==> src/rtl/pc_sequencer.sv <==
// Architectural PC owner for a sequential Y86-64 core: next-PC select, RUN/HALTED/FAULT
// status machine and a circular return-address stack that checks every ret target.
module pc_sequencer #(
    parameter int unsigned    AW        = 64,
    parameter logic [AW-1:0]  RESET_PC  = '0,
    parameter logic [AW-1:0]  MEM_LIMIT = AW'(8192),
    parameter int unsigned    RAS_DEPTH = 8,
    parameter int unsigned    RAS_PW    = 3
) (
    input  logic              clk,
    input  logic              rst,
    input  logic              en,
    input  logic [3:0]        icode,
    input  logic              cnd,
    input  logic [AW-1:0]     valC,
    input  logic [AW-1:0]     valM,
    input  logic [AW-1:0]     valP,
    output logic [AW-1:0]     pc,
    output logic [1:0]        stat,
    output logic [RAS_PW:0]   ras_count,
    output logic              ras_mismatch,
    output logic              ras_overflow
);

    typedef enum logic [1:0] {StRun, StHalted, StFault} state_e;

    localparam logic [1:0] StatAok = 2'b00;
    localparam logic [1:0] StatHlt = 2'b01;
    localparam logic [1:0] StatIns = 2'b10;
    localparam logic [1:0] StatAdr = 2'b11;

    localparam logic [RAS_PW:0]   RasFull = (RAS_PW+1)'(RAS_DEPTH);
    localparam logic [RAS_PW-1:0] PtrOne  = RAS_PW'(1);

    state_e              state_q;
    logic [RAS_PW-1:0]   ptr_q;
    logic [AW-1:0]       ras_mem [RAS_DEPTH];

    logic [AW-1:0]       next_pc;
    logic                icode_valid;
    logic                commit;
    logic                is_halt;
    logic                addr_fault;
    logic                retire;
    logic                push;
    logic                pop;
    logic [AW-1:0]       ras_top;

    always_comb begin
        next_pc     = valP;
        icode_valid = 1'b1;
        case (icode)
            4'h0, 4'h1, 4'h2, 4'h3, 4'h4, 4'h5, 4'h6, 4'hA, 4'hB: next_pc = valP;
            4'h7:    next_pc = cnd ? valC : valP;
            4'h8:    next_pc = valC;
            4'h9:    next_pc = valM;
            default: icode_valid = 1'b0;
        endcase
    end

    // Priority: invalid icode, then halt, then address fault, then normal retire.
    assign commit     = en && (state_q == StRun);
    assign is_halt    = (icode == 4'h0);
    assign addr_fault = (next_pc >= MEM_LIMIT);
    assign retire     = commit && icode_valid && !is_halt && !addr_fault;
    assign push       = retire && (icode == 4'h8);
    assign pop        = retire && (icode == 4'h9);
    // Pointer addresses the next free slot; the newest entry sits one below it.
    assign ras_top    = ras_mem[ptr_q - PtrOne];

    // Entry contents need no reset; only pointer and count define validity.
    always_ff @(posedge clk) begin
        if (push) begin
            ras_mem[ptr_q] <= valP;
        end
    end

    always_ff @(posedge clk or posedge rst) begin
        if (rst) begin
            state_q      <= StRun;
            pc           <= RESET_PC;
            stat         <= StatAok;
            ptr_q        <= '0;
            ras_count    <= '0;
            ras_mismatch <= 1'b0;
            ras_overflow <= 1'b0;
        end else begin
            ras_mismatch <= 1'b0;
            if (commit) begin
                if (!icode_valid) begin
                    state_q <= StFault;
                    stat    <= StatIns;
                end else if (is_halt) begin
                    state_q <= StHalted;
                    stat    <= StatHlt;
                end else if (addr_fault) begin
                    state_q <= StFault;
                    stat    <= StatAdr;
                end else begin
                    pc <= next_pc;
                    if (push) begin
                        ptr_q <= ptr_q + PtrOne;
                        if (ras_count == RasFull) begin
                            ras_overflow <= 1'b1;
                        end else begin
                            ras_count <= ras_count + 1'b1;
                        end
                    end
                    if (pop) begin
                        if (ras_count != '0) begin
                            ptr_q        <= ptr_q - PtrOne;
                            ras_count    <= ras_count - 1'b1;
                            ras_mismatch <= (ras_top != valM);
                        end else begin
                            ras_mismatch <= 1'b1;
                        end
                    end
                end
            end
        end
    end

endmodule

==> config.mk <==
export PLATFORM = asap7
export DESIGN_NAME = pc_sequencer
export DESIGN_NICKNAME = d
export VERILOG_FILES = /design/src/rtl/pc_sequencer.sv
export SDC_FILE = /design/constraint.sdc
export NUM_CORES = 1
export LEC_CHECK = 0
export BUFFER_PORTS_ARGS = -buffer_cell BUFx3_ASAP7_75t_R
export CORE_UTILIZATION = 60
export CORNER = TC
export CTS_CLUSTER_DIAMETER = 20
export CTS_CLUSTER_SIZE = 10
export DETAILED_ROUTE_END_ITERATION = 6
export GPL_TIMING_DRIVEN = 0
export PLACE_DENSITY = 0.79
export SYNTH_ARGS = -nofsm -noshare
export SYNTH_HDL_FRONTEND = slang
export SYNTH_SLANG_ARGS = --single-unit
==> constraint.sdc <==
# times in ps, capacitances in fF
create_clock -name clk -period 1175 [get_ports clk]
set_input_delay 176.25 -clock clk [delete_from_list [all_inputs] [get_ports clk]]
set_output_delay 176.25 -clock clk [all_outputs]
set_load 0.5 [all_outputs]
==> results of run 1 <==
[report_power, final]
group | internal [W] | leakage [nW] | switching [W]
clock network | 0.000400 | 35.9 | 0.000252
logic | 0.0000266 | 385 | 0.0000385
registers | 0.000580 | 123 | 0
[cell usage in the layout, fill, tap and decap left out, drive strengths merged, types with 4 or more instances in the layout]
master	synthesis	final
TIEHI	1	76
OAI21	20	20
XOR2	12	12
AOI22	4	4
NOR2	588	588
OA211	113	113
OA222	6	6
NAND2	89	89
OA22	14	14
AOI21	22	22
DFFHQN	512	512
OR3	59	59
INV	232	235
AOI211	7	7
DFFASRHQN	76	76
BUF	320	615
XNOR2	17	17
AND4	16	16
OR4	40	40
AO21	689	689
AND3	57	57
OR5	23	23
AOI221	5	5
AO221	43	43
NAND3	5	5
AO32	44	44
OA21	52	52
AND2	170	170
OR2	26	26
AND5	13	13
AO222	15	15
[cell usage after synthesis (all sizes together)]
library cell,number,area share
OAI21,20,0.0053
AOI21,22,0.0058
DFFASRHQN,76,0.065
NOR2,588,0.12
OAI22,3,0.00099
BUF,320,0.082
AOI211,7,0.0028
OA222,6,0.0024
DFFHQN,512,0.34
AO211,3,0.0016
NOR3,2,0.00073
AO21,689,0.15
AND5,13,0.0066
NAND3,5,0.0018
AO22,3,0.00089
OR3,59,0.012
XNOR2,17,0.0062
OA21,52,0.012
AO32,44,0.012
AO222,15,0.0060
TIEHI,1,0.000099
XOR2,12,0.0044
AND2,170,0.034
OR4,40,0.0093
OR5,23,0.0061
OA31,3,0.0015
NAND2,89,0.018
OA22,14,0.0046
AOI22,4,0.0013
OA211,113,0.030
AND3,57,0.012
AO33,1,0.00033
INV,232,0.023
OR2,26,0.0052
AOI221,5,0.0023
AO221,43,0.014
AND4,16,0.0037
[worst paths after layout]
| kind | cells after the start | slack, ps | to |
|---|---|---|---|
| max in group asynchronous | 4 | 963 | pc[29]$_DFFE_PP0P_ |
| worst min-delay path | 1 | 59 | pc[28]$_DFFE_PP0P_ |
| min in group asynchronous | 2 | 94 | pc[63]$_DFFE_PP0P_ |
| worst max-delay path | 12 | 585 | ras_mem[0][24]$_DFFE_PP_ |
| worst max register to register | 12 | 602 | ras_mismatch$_DFF_PP0_ |
| worst min register to register | 1 | 59 | pc[28]$_DFFE_PP0P_ |
[sequential cells by signal, indices dropped and copies added (netlist names)]
signal and flops:
pc 64, ptr_q 3, ras_count 4, ras_mem 512, ras_mismatch 1, ras_overflow 1, stat 2, state_q 1
[area by class of cell]
class / count / area [sq um] / share of cell area
Tap cell: 251 / 7.32 / 0.0148
Clock inverter: 4 / 0.875 / 0.00177
Sequential cell: 588 / 178 / 0.361
Tie cell: 76 / 3.32 / 0.00674
Buffer: 320 / 36.0 / 0.0730
Clock buffer: 85 / 22.5 / 0.0457
Timing Repair Buffer: 210 / 18.8 / 0.0382
Multi-Input combinational cell: 2164 / 216 / 0.438
Inverter: 232 / 10.2 / 0.0207
[routing by layer]
metal / vias to the layer above / global-route usage / share of wire
M6: 2 / 0.00202 / 0.0030
M2: 18600 / 0.427 / 0.27
M7: - / 0.0000654 / 0.00019
M3: 4345 / 0.414 / 0.45
M4: 786 / 0.125 / 0.20
M1: 11800 / - / -
M5: 32 / 0.0922 / 0.069
[cells by family after synthesis]
family | Yosys count | synth area share
XOR/XNOR | 29 | 0.0106
other | 1 | 0.0000994
AO/OA/AOI/OAI | 1047 | 0.254
AND/OR/NAND/NOR | 1088 | 0.226
flip-flops | 588 | 0.405
buffers and inverters | 552 | 0.105
[metrics by stage]
stage                     instances  utilization  setup slack (ps)  hold slack, ps  area, sq um
after floorplan                3380            -               621            53.2          443
after global placement         3839        0.642               508            59.1          469
after detailed placement       3841        0.643               509            58.8          470
after CTS                      3930        0.675               609            58.8          493
after global routing           3930        0.675               600            60.1          493
final                          3930        0.675               585            58.8          493
[critical path: stages]
cell      delay, ps
BUFx3            17
BUFx3            26
BUFx3            30
OR4x1            52
AND2x2           42
AOI221x1         35
AND4x1           40
AND4x2           61
AND5x2           56
BUFx4f           31
BUFx3            41
AO21x2           28
==> summary.md, run 1 <==
| Metric | Value |
|---|---|
| Fraction of layout cells with a size suffix above 1 | 0.400 |
| Worst rel slew slack | 0.664 |
| GRT Util Overall | 0.214 |
| Instance count of the mapped netlist | ~3300 |
| Worst-margin pin slew | roughly 110 ps |
| H-tree levels | 3 |
| Synthesis-to-finish area growth | 12.0% |
| Endpoint class of the critical path | flip-flop |
| Die Y | 29.1 microns |
| CTS tree | built |
| Endpoints failing setup | 0 |
| Clk root buf | BUFx8 |
| Clock Path Buffers | 3 |
| CP startpoint | icode[3] |
| Synthesis Warnings | 1 |
| Total power | approximately 0.0013 W |
| Hold Buf Count CTS | 0 |
| M3 Wirelength | 7.13 mm |
| Clock slew at reported path FFs | 11 ps |
| Port-buffer cells | 208 |
| Insertion delay to the later sink of the worst-skew pair | 101 ps |
| Fmax | 1.70 GHz |
| Grt ovf | 0 |
| Worst R2R Start | ptr_q[1]$_DFFE_PP0P_ |
| Final period utilization | 0.502 |
| Placed wire-length estimate | roughly 11 mm |
| I/O pins | between 200 and 300 |
| Via count of the routed design | around 36000 |
| Worst IR Drop VDD | 2.01 mV |
| Status | finished clean |
| Number of diodes | 0 |
| Max-Cap Viols | 0 |
| Die width | slightly below 30 microns |
| # rows | 100 |
| Setup Fix Bufs, Post-CTS | 0 |
| Antenna viol nets, final | 0 |
| Core area | 730 sq um |
| Final-layout fill cell count | 3716 |
| Crit path DAT | 669 ps |
| Largest net degree at the start of global routing | 34 |
| Routed wire per std cell | between 4 and 5 microns |
| Syn Area/Cell | 0.133 sq um |
| Nets@finish | 3860 |
| DRT M2 WL | roughly 4.3 mm |
| Setup TNS | 0 ps |
| Seq/Total Area, Yosys | 0.405 |
| RSZ-0062 raised after global routing | no |
| Register bit total from synthesis | approximately 590 |
| Pwr/cell area | 2630 mW/mm^2 |
| CTS buffer count | between 60 and 70 |
| Netlist cell types | 50 |
| CP Launch Type | input port |
| Post-cts resize count | 0 |
| Critical Path RT | 1254 ps |
| Vias per cell | just over 9 |
| Initial DRC count | 874 |
| DIE AREA | 846 sq um |
| CP max FO | 10 |
| Kind of critical path | in2reg |
| Fin. max-slew vios | 0 |
| Placer congestion estimate | 0.733 |
| Initial Util | 0.603 |
| Clock sinks | ~590 |
| Hold Fails Final Rpt | 0 |
| M4 Wirelength | 3.18 mm |
| DRT Wirelength | 15.8 mm |
| Vias in the first global route | between 30000 and 40000 |
| # DRC | 0 |
| Min Tclk post-route | 590 ps |
| Mapped Area | 440 sq um |
| Leak | 544 nW |
| DR pass1 iterations | 5 |
| First-pass GRT wire length | about 21 mm |
| Min-delay src | pc[28]$_DFFE_PP0P_ |
| HP Class | reg2reg |
| Worst clock skew | 11.0 ps |
(Power assumes the default switching activity.)
==> run 2: changes to the inputs <==
--- a/config.mk
+++ b/config.mk
@@ -6,13 +6,13 @@
 export NUM_CORES = 1
 export LEC_CHECK = 0
 export BUFFER_PORTS_ARGS = -buffer_cell BUFx3_ASAP7_75t_R
-export CORE_UTILIZATION = 60
+export CORE_UTILIZATION = 55
 export CORNER = TC
 export CTS_CLUSTER_DIAMETER = 20
 export CTS_CLUSTER_SIZE = 10
 export DETAILED_ROUTE_END_ITERATION = 6
 export GPL_TIMING_DRIVEN = 0
-export PLACE_DENSITY = 0.79
+export PLACE_DENSITY = 0.76
 export SYNTH_ARGS = -nofsm -noshare
 export SYNTH_HDL_FRONTEND = slang
 export SYNTH_SLANG_ARGS = --single-unit
==> constraint.sdc (replaced) <==
# times in ps, capacitances in fF
create_clock -name clk -period 500 [get_ports clk]
set_input_delay 75 -clock clk [delete_from_list [all_inputs] [get_ports clk]]
set_output_delay 75 -clock clk [all_outputs]
set_load 0.5 [all_outputs]
==> run 2 against run 1 <==
The flow now finishes with violations (negative setup slack). Via count fell by 0.39%. Largest power group unchanged. Clock-buffer cell count down 4. Sequential power up 130%. Cell area is 0.41% higher. Worst hold slack lost 54 ps. Register-to-register slack got worse by 610 ps. Die area up 8.5%. Non-clock buffer count up 4. Highest routed layer unchanged. Global-route usage down 1.4 points.
==> summary.md, run 2 (synthesis gave the netlist of run 1 again) <==
| Metric | Value |
|---|---|
| Status | finished, violations left (was finished clean) |
| Violated checks | negative setup slack |
| Synthesis-to-finish area growth | 12.5% (was 12.0%) |
| First-pass GRT wire length | 21.1 mm (was 21.3 mm) |
| DIE AREA | 917 sq um (was 846 sq um) |
| Number of diodes | 0 (unchanged) |
| Grt ovf | 0 (unchanged) |
| # DRC | 0 (unchanged) |
| Vias per cell | 8.99 (was 9.06) |
| Combinational power share | 0.051 (was 0.050) |
| Hold Fails Final Rpt | 0 (unchanged) |
| DRT Wirelength | 15.9 mm (was 15.8 mm) |
| Worst clock skew | 10.3 ps (was 11.0 ps) |
| Sw Share | 0.232 (was 0.224) |
| Endpoints failing setup | 15 (was 0) |
| GRT Util Overall | 0.200 (was 0.214) |
| Setup TNS | -48.0 ps (was 0 ps) |
| I/O pins | 272 (unchanged) |
| Critical Path RT | 591 ps (was 1254 ps) |
| Initial DRC count | 956 (was 874) |
| Max reg flops | 512 (unchanged) |
| Leak | 549 nW (was 544 nW) |
| Worst-margin pin slew | 104 ps (was 108 ps) |
| Die width | 30.3 microns (was 29.1 microns) |
| Antenna viol nets, final | 0 (unchanged) |
| Worst rel slew slack | 0.674 (was 0.664) |
| RSZ-0062 raised after global routing | yes (was no) |
| Most frequent cells in the layout | NOR2x1 (587), DFFHQNx1 (512), AO21x2 (404) (unchanged) |
| Commonest non-fill, non-tap cell in the layout | NOR2x1 (unchanged) |
| Endpoint class of the critical path | flip-flop (unchanged) |
| Placed cell area | 470 sq um (about the same) |
| Vias in the first global route | 29600 (was 30700) |
| Internal Pwr Total | 0.00233 W (was 0.00101 W) |
| CTS tree | built (unchanged) |
| Routed wire per std cell | 4.03 microns (was 4.01 microns) |
| Insertion delay to the later sink of the worst-skew pair | 102 ps (was 101 ps) |
| Worst IR Drop VDD | 4.12 mV (was 2.01 mV) |
| CTS buffer count | 68 (unchanged) |
| Port-buffer cells | 208 (unchanged) |
| Via count of the routed design | 35500 (was 35600) |
| Fmax | 1.96 GHz |
| DR pass1 iterations | 5 (unchanged) |
| Largest net degree at the start of global routing | 32 (was 34) |
| CP max FO | 10 (unchanged) |
| Setup ws final | -10.4 ps (was 585 ps) |
| Sw Pwr | 0.000705 W (was 0.000291 W) |
| Placer congestion estimate | 0.762 (was 0.733) |
| Core area | 793 sq um (was 730 sq um) |
| Fraction of layout cells with a size suffix above 1 | 0.400 (about the same) |
| HP Class | in2async (was reg2reg) |
| Finished Cell Area | 495 sq um (was 493 sq um) |
| Initial Util | 0.555 (was 0.603) |
| Fin. max-slew vios | 0 (unchanged) |
| CP Launch Type | flip-flop (was input port) |
| Top reg by flops | ras_mem (unchanged) |
| # rows | 104 (was 100) |
| Die Y | 30.3 microns (was 29.1 microns) |
| Clock Path Buffers | 3 (unchanged) |
| Kind of critical path | reg2reg (was in2reg) |
| Clk root buf | BUFx8 (unchanged) |
| Crit path DAT | 601 ps (was 669 ps) |
| Placed wire-length estimate | 11.4 mm (was 11.5 mm) |
| Biggest regs | ras_mem x512, pc x64, ras_count x4 (unchanged) |
| Nets@finish | 3864 (was 3860) |
| Min Tclk post-route | 510 ps |
| Clock slew at reported path FFs | 11 ps (about the same) |
| Final period utilization | 1.02 |
| Pwr/cell area | 6140 mW/mm^2 (was 2630 mW/mm^2) |
| Clk pwr share | 0.501 (was 0.503) |
| Register share of total power | 0.448 (was 0.447) |
| Clock sinks | 588 (unchanged) |
| H-tree levels | 3 (unchanged) |
| Max-Cap Viols | 0 (unchanged) |
==> run 2: changes by cell type in the layout (fill, tap and decap cells not counted), sizes merged <==
cell     delta
CKINVDC     +3
==> run 2: worst paths after layout <==
kind / endpoint / depth (start not counted) / from / slack [ps]
min in group clk: ras_mem[1][32]$_DFFE_PP_ / 2 / valP[32] / 12
hold reg to reg: pc[36]$_DFFE_PP0P_ / 1 / pc[36]$_DFFE_PP0P_ / 59
hold / removal: pc[63]$_DFFE_PP0P_ / 3 / rst / 5
setup reg to reg: ras_mismatch$_DFF_PP0_ / 12 / ptr_q[1]$_DFFE_PP0P_ / -10
max in group asynchronous: pc[28]$_DFFE_PP0P_ / 5 / rst / 375
setup / recovery: ras_mismatch$_DFF_PP0_ / 12 / ptr_q[1]$_DFFE_PP0P_ / -10
==> run 2: layout make-up <==
class / instances / area [sq um]
plain buffers: 320 / 37.0
clock buffers: 81 / 21.5
clock inverters: 7 / 2.19
fillers: 4236 / 298
inverters: 232 / 10.2
multi-input cells: 2164 / 216
flip-flops and latches: 588 / 178
well taps: 261 / 7.61
tie cells: 76 / 3.32
repair buffers: 214 / 19.2
==> run 2: timing repair <==
item / 4_1_cts / 5_1_grt
hold buffers: 1 / 0
setup buffers: 3 / 0
resized for setup: 44 / 15
setup endpoints to repair: 93 / 41
hold endpoints to repair: 19 / 0
pin swaps: 1 / 0
==> run 2: power groups by stage <==
stage,sequential [W],clock (W),combinational [W]
4_1_cts,0.00136,0.00151,0.000149
3_5_place_dp,0.00139,0,0.000148
6_report,0.00136,0.00152,0.000154
3_3_place_gp,0.00140,0,0.000147
2_1_floorplan,0.00139,0,0.0000861
5_1_grt,0.00136,0.00156,0.000155
==> run 2: routing by layer <==
| metal | wire length, microns | track usage | up-vias | share of wire |
|---|---|---|---|---|
| M7 | 52 | 0.00555 | - | 0.0033 |
| M6 | 77 | 0.00392 | 13 | 0.0048 |
| M5 | 925 | 0.0729 | 69 | 0.058 |
| M4 | 2890 | 0.0932 | 725 | 0.18 |
| M3 | 7290 | 0.396 | 3924 | 0.46 |
| M2 | 4660 | 0.416 | 18900 | 0.29 |
| M1 | - | - | 11800 | - |
==> run 2: through the flow <==
stage / hold WS [ps] / setup slack (ps) / power [W] / std cells / utilization
floorplan: 53.2 / 47.4 / 0.00148 / 3380 / -
global placement: 58.9 / -65.4 / 0.00154 / 3849 / 0.592
detailed placement: 58.9 / -65.5 / 0.00154 / 3851 / 0.593
CTS: 1.99 / 0.574 / 0.00302 / 3943 / 0.624
global route: 2.11 / -4.93 / 0.00307 / 3943 / 0.624
finish: 5.05 / -10.4 / 0.00304 / 3943 / 0.624
==> run 2: worst max-delay path, stage by stage, from the launching register on <==
cell         delay (ps)
DFFASRHQNx1          55
BUFx2                34
BUFx2                53
BUFx3                55
NAND2x1              15
OA211x2              38
OR3x1                31
NAND2x1              30
NOR2x1               18
OR5x1                42
OR4x1                40
OR4x1                41
OA31x2               29
==> run 3: changes to the inputs <==
--- a/config.mk
+++ b/config.mk
@@ -6,13 +6,13 @@
 export NUM_CORES = 1
 export LEC_CHECK = 0
 export BUFFER_PORTS_ARGS = -buffer_cell BUFx3_ASAP7_75t_R
-export CORE_UTILIZATION = 55
+export CORE_UTILIZATION = 40
 export CORNER = TC
 export CTS_CLUSTER_DIAMETER = 20
 export CTS_CLUSTER_SIZE = 10
 export DETAILED_ROUTE_END_ITERATION = 6
 export GPL_TIMING_DRIVEN = 0
-export PLACE_DENSITY = 0.76
+export PLACE_DENSITY = 0.58
 export SYNTH_ARGS = -nofsm -noshare
 export SYNTH_HDL_FRONTEND = slang
 export SYNTH_SLANG_ARGS = --single-unit
==> constraint.sdc (replaced) <==
# times in ps, capacitances in fF
create_clock -name clk -period 440 [get_ports clk]
set_input_delay 66 -clock clk [delete_from_list [all_inputs] [get_ports clk]]
set_output_delay 66 -clock clk [all_outputs]
set_load 0.5 [all_outputs]
==> run 3 against run 2 <==
The flow still finishes with violations (negative setup slack). Clock power rose by 16%. Global-route usage fell by 3.4 points. Clock skew fell by 0.86 ps. Flip-flop and latch count did not move. Largest cell class unchanged. Highest routed layer is now M6.
==> summary.md, run 3 (synthesis gave the netlist of run 1 again) <==
| Metric | Value |
|---|---|
| Initial DRC count | 1013 (was 956) |
| First-pass GRT wire length | 22.9 mm (was 21.1 mm) |
| RSZ-0062 raised after global routing | yes (unchanged) |
| Worst IR Drop VDD | 2.94 mV (was 4.12 mV) |
| Violated checks | negative setup slack (unchanged) |
| Leak | 587 nW (was 549 nW) |
| H-tree levels | 3 (unchanged) |
| Min-delay src | valP[23] |
| M4 usage | 0.0659 (was 0.0932) |
| DRT Wirelength | 17.9 mm (was 15.9 mm) |
| Max reg flops | 512 (unchanged) |
| Most frequent cells in the layout | NOR2x1 (572), DFFHQNx1 (512), AO21x2 (405) (was NOR2x1 (587), DFFHQNx1 (512), AO21x2 (404)) |
| M3 GRT Util | 0.335 (was 0.396) |
| Nets@finish | 3931 (was 3864) |
| Largest net degree at the start of global routing | 32 (unchanged) |
| Synthesis-to-finish area growth | 16.0% (was 12.5%) |
| Clock Path Buffers | 3 (unchanged) |
| Crit path max-delay family | simple AND/OR/NAND/NOR gates (unchanged) |
| Crit path DAT | 570 ps (was 601 ps) |
| # rows | 122 (was 104) |
| DR pass1 iterations | 4 (was 5) |
| Grt ovf | 0 (unchanged) |
| Initial Util | 0.404 (was 0.555) |
| Sw Share | 0.229 (was 0.232) |
| Fraction of layout cells with a size suffix above 1 | 0.418 (was 0.400) |
| Clk pwr share | 0.503 (was 0.501) |
| CP max FO | 10 (unchanged) |
| Worst path cell trace | BUFx6f > INVx3 > BUFx3 > BUFx6f > AO21x1 > AOI211x1 > AND2x2 > OR5x1 > OR4x1 > OR4x1 > OA31x2 (was BUFx2 > BUFx2 > BUFx3 > NAND2x1 > OA211x2 > OR3x1 > NAND2x1 > NOR2x1 > OR5x1 > OR4x1 > OR4x1 > OA31x2) |
| Fmax | 2.09 GHz (was 1.96 GHz) |
| Placed wire-length estimate | 12.7 mm (was 11.4 mm) |
| Die width | 35.2 microns (was 30.3 microns) |
| Biggest regs | ras_mem x512, pc x64, ras_count x4 (unchanged) |
| Pwr/cell area | 6840 mW/mm^2 (was 6140 mW/mm^2) |
| Worst clock skew | 9.42 ps (was 10.3 ps) |
| Critical path buffer and inverter count | 4 (was 3) |
| HP Class | in2reg (was in2async) |
| CP Launch Type | flip-flop (unchanged) |
| Vias in the first global route | 29100 (was 29600) |
| Core area | 0.00109 sq mm (was 793 sq um) |
| Gr busiest metal | M2 (unchanged) |
| Setup ws final | -39.0 ps (was -10.4 ps) |
| Insertion delay to the later sink of the worst-skew pair | 104 ps (was 102 ps) |
| Routed wire per std cell | 4.40 microns (was 4.03 microns) |
| Hold Fails Final Rpt | 0 (unchanged) |
| Worst rel slew slack | 0.661 (was 0.674) |
| CP max stage cell | DFFASRHQNx1 (unchanged) |
| CP startpoint | ptr_q[1]$_DFFE_PP0P_ (unchanged) |
| CTS tree | built (unchanged) |
| Internal Pwr Total | 0.00269 W (was 0.00233 W) |
| Endpoint class of the critical path | flip-flop (unchanged) |
| Placer congestion estimate | 0.678 (was 0.762) |
| Reg2reg setup slack | -39 ps (was -10 ps) |
| Combinational power share | 0.054 (was 0.051) |
| # DRC | 0 (unchanged) |
| Top reg by flops | ras_mem (unchanged) |
| Max-Cap Viols | 0 (unchanged) |
| Via count of the routed design | 35800 (was 35500) |
| Die Y | 35.2 microns (was 30.3 microns) |
| Fin. max-slew vios | 0 (unchanged) |
| Clock slew at reported path FFs | 12 ps (was 11 ps) |
| Final period utilization | 1.09 (was 1.02) |
| Worst hold slack | 6.32 ps (was 5.05 ps) |
| Clk root buf | BUFx8 (unchanged) |
| Grt M2 use | 0.366 (was 0.416) |
| Register share of total power | 0.443 (was 0.448) |
| Port-buffer cells | 208 (unchanged) |
| DIE AREA | 0.00124 sq mm (was 917 sq um) |
| Status | finished, violations left (unchanged) |
| Clock sinks | 588 (unchanged) |
| Critical Path RT | 531 ps (was 591 ps) |
| Commonest non-fill, non-tap cell in the layout | NOR2x1 (unchanged) |
| Worst R2R Start | ptr_q[1]$_DFFE_PP0P_ (unchanged) |
| Number of diodes | 0 (unchanged) |
| Placed Instances | 3896 (was 3851) |
| GRT Util Overall | 0.166 (was 0.200) |
| Slowest cell delay on critical path | 59 ps (was 55 ps) |
| Final Non-Filler Cells | 4055 (was 3943) |
| Antenna viol nets, final | 0 (unchanged) |
| Sw Pwr | 0.000801 W (was 0.000705 W) |
| Kind of critical path | reg2reg (unchanged) |
| Worst-margin pin slew | 108 ps (was 104 ps) |
| Min Tclk post-route | 479 ps (was 510 ps) |
| Endpoints failing setup | 140 (was 15) |
| Vias per cell | 8.82 (was 8.99) |
| I/O pins | 272 (unchanged) |
| CTS buffer count | 68 (unchanged) |
[run 3: changes by cell type in the layout (fill, tap and decap cells not counted), sizes merged]
cell	previous run	this run
CKINVDC	4	1
AND4	16	17
BUF	615	684
[run 3: stage by stage]
| step | utilization | area (sq um) | setup TNS [ps] | setup slack (ps) | power [W] |
|---|---|---|---|---|---|
| after floorplan | - | 443 | 0 | 1.15 | 0.00168 |
| after global placement | 0.432 | 471 | -65515 | -127 | 0.00176 |
| after detailed placement | 0.432 | 471 | -65832 | -127 | 0.00176 |
| after CTS | 0.461 | 503 | -18.8 | -18.8 | 0.00348 |
| after global routing | 0.468 | 511 | -201 | -34.2 | 0.00354 |
| final | 0.468 | 511 | -645 | -39.0 | 0.00349 |
[run 3: worst paths after layout]
kind / endpoint / cells past startpoint
hold / removal: ras_mem[4][23]$_DFFE_PP_ / 2
setup / recovery: ras_mismatch$_DFF_PP0_ / 11
min in group asynchronous: pc[22]$_DFFE_PP0P_ / 4
max in group asynchronous: pc[59]$_DFFE_PP0P_ / 5
setup reg to reg: ras_mismatch$_DFF_PP0_ / 11
hold reg to reg: pc[41]$_DFFE_PP0P_ / 1
[run 3: layout make-up]
class	instances	area, sq um
buffer	317	41.9
tie	76	3.32
tap	306	8.92
fill	5728	580
timing repair buffer	283	27.2
clock inverter	4	0.875
inverter	232	10.3
sequential	588	178
multi-input combinational	2165	217
clock buffer	84	22.5
[run 3: layer usage]
layer | vias up | routed length, microns
M7 | - | 0
M6 | 0 | 16
M5 | 20 | 783
M4 | 476 | 2500
M3 | 3260 | 8380
M2 | 20100 | 6180
M1 | 11900 | -
[run 3: repair_timing]
| action | CTS | global route |
|---|---|---|
| resized for setup | 188 | 104 |
| setup buffers | 17 | 28 |
| hold buffers | 17 | 0 |
| setup endpoints to repair | 490 | 414 |
| pin swaps | 17 | 17 |
| endpoints found under the hold margin | 82 | 0 |
| cloned | 2 | 11 |
[run 3: power groups by stage]
stage | Combinational (W) | Sequential, W | Clock [W]
global placement | 0.000173 | 0.00159 | 0
detailed placement | 0.000175 | 0.00158 | 0
CTS | 0.000178 | 0.00155 | 0.00175
global route | 0.000191 | 0.00155 | 0.00180
finish | 0.000188 | 0.00155 | 0.00176
floorplan | 0.0000978 | 0.00159 | 0
[run 3: worst register-to-register path, stage delays in order (launching register included)]
cell,delay [ps]
DFFASRHQNx1,59
BUFx6f,28
INVx3,23
BUFx3,43
BUFx6f,41
AO21x1,51
AOI211x1,34
AND2x2,31
OR5x1,46
OR4x1,41
OR4x1,42
OA31x2,27
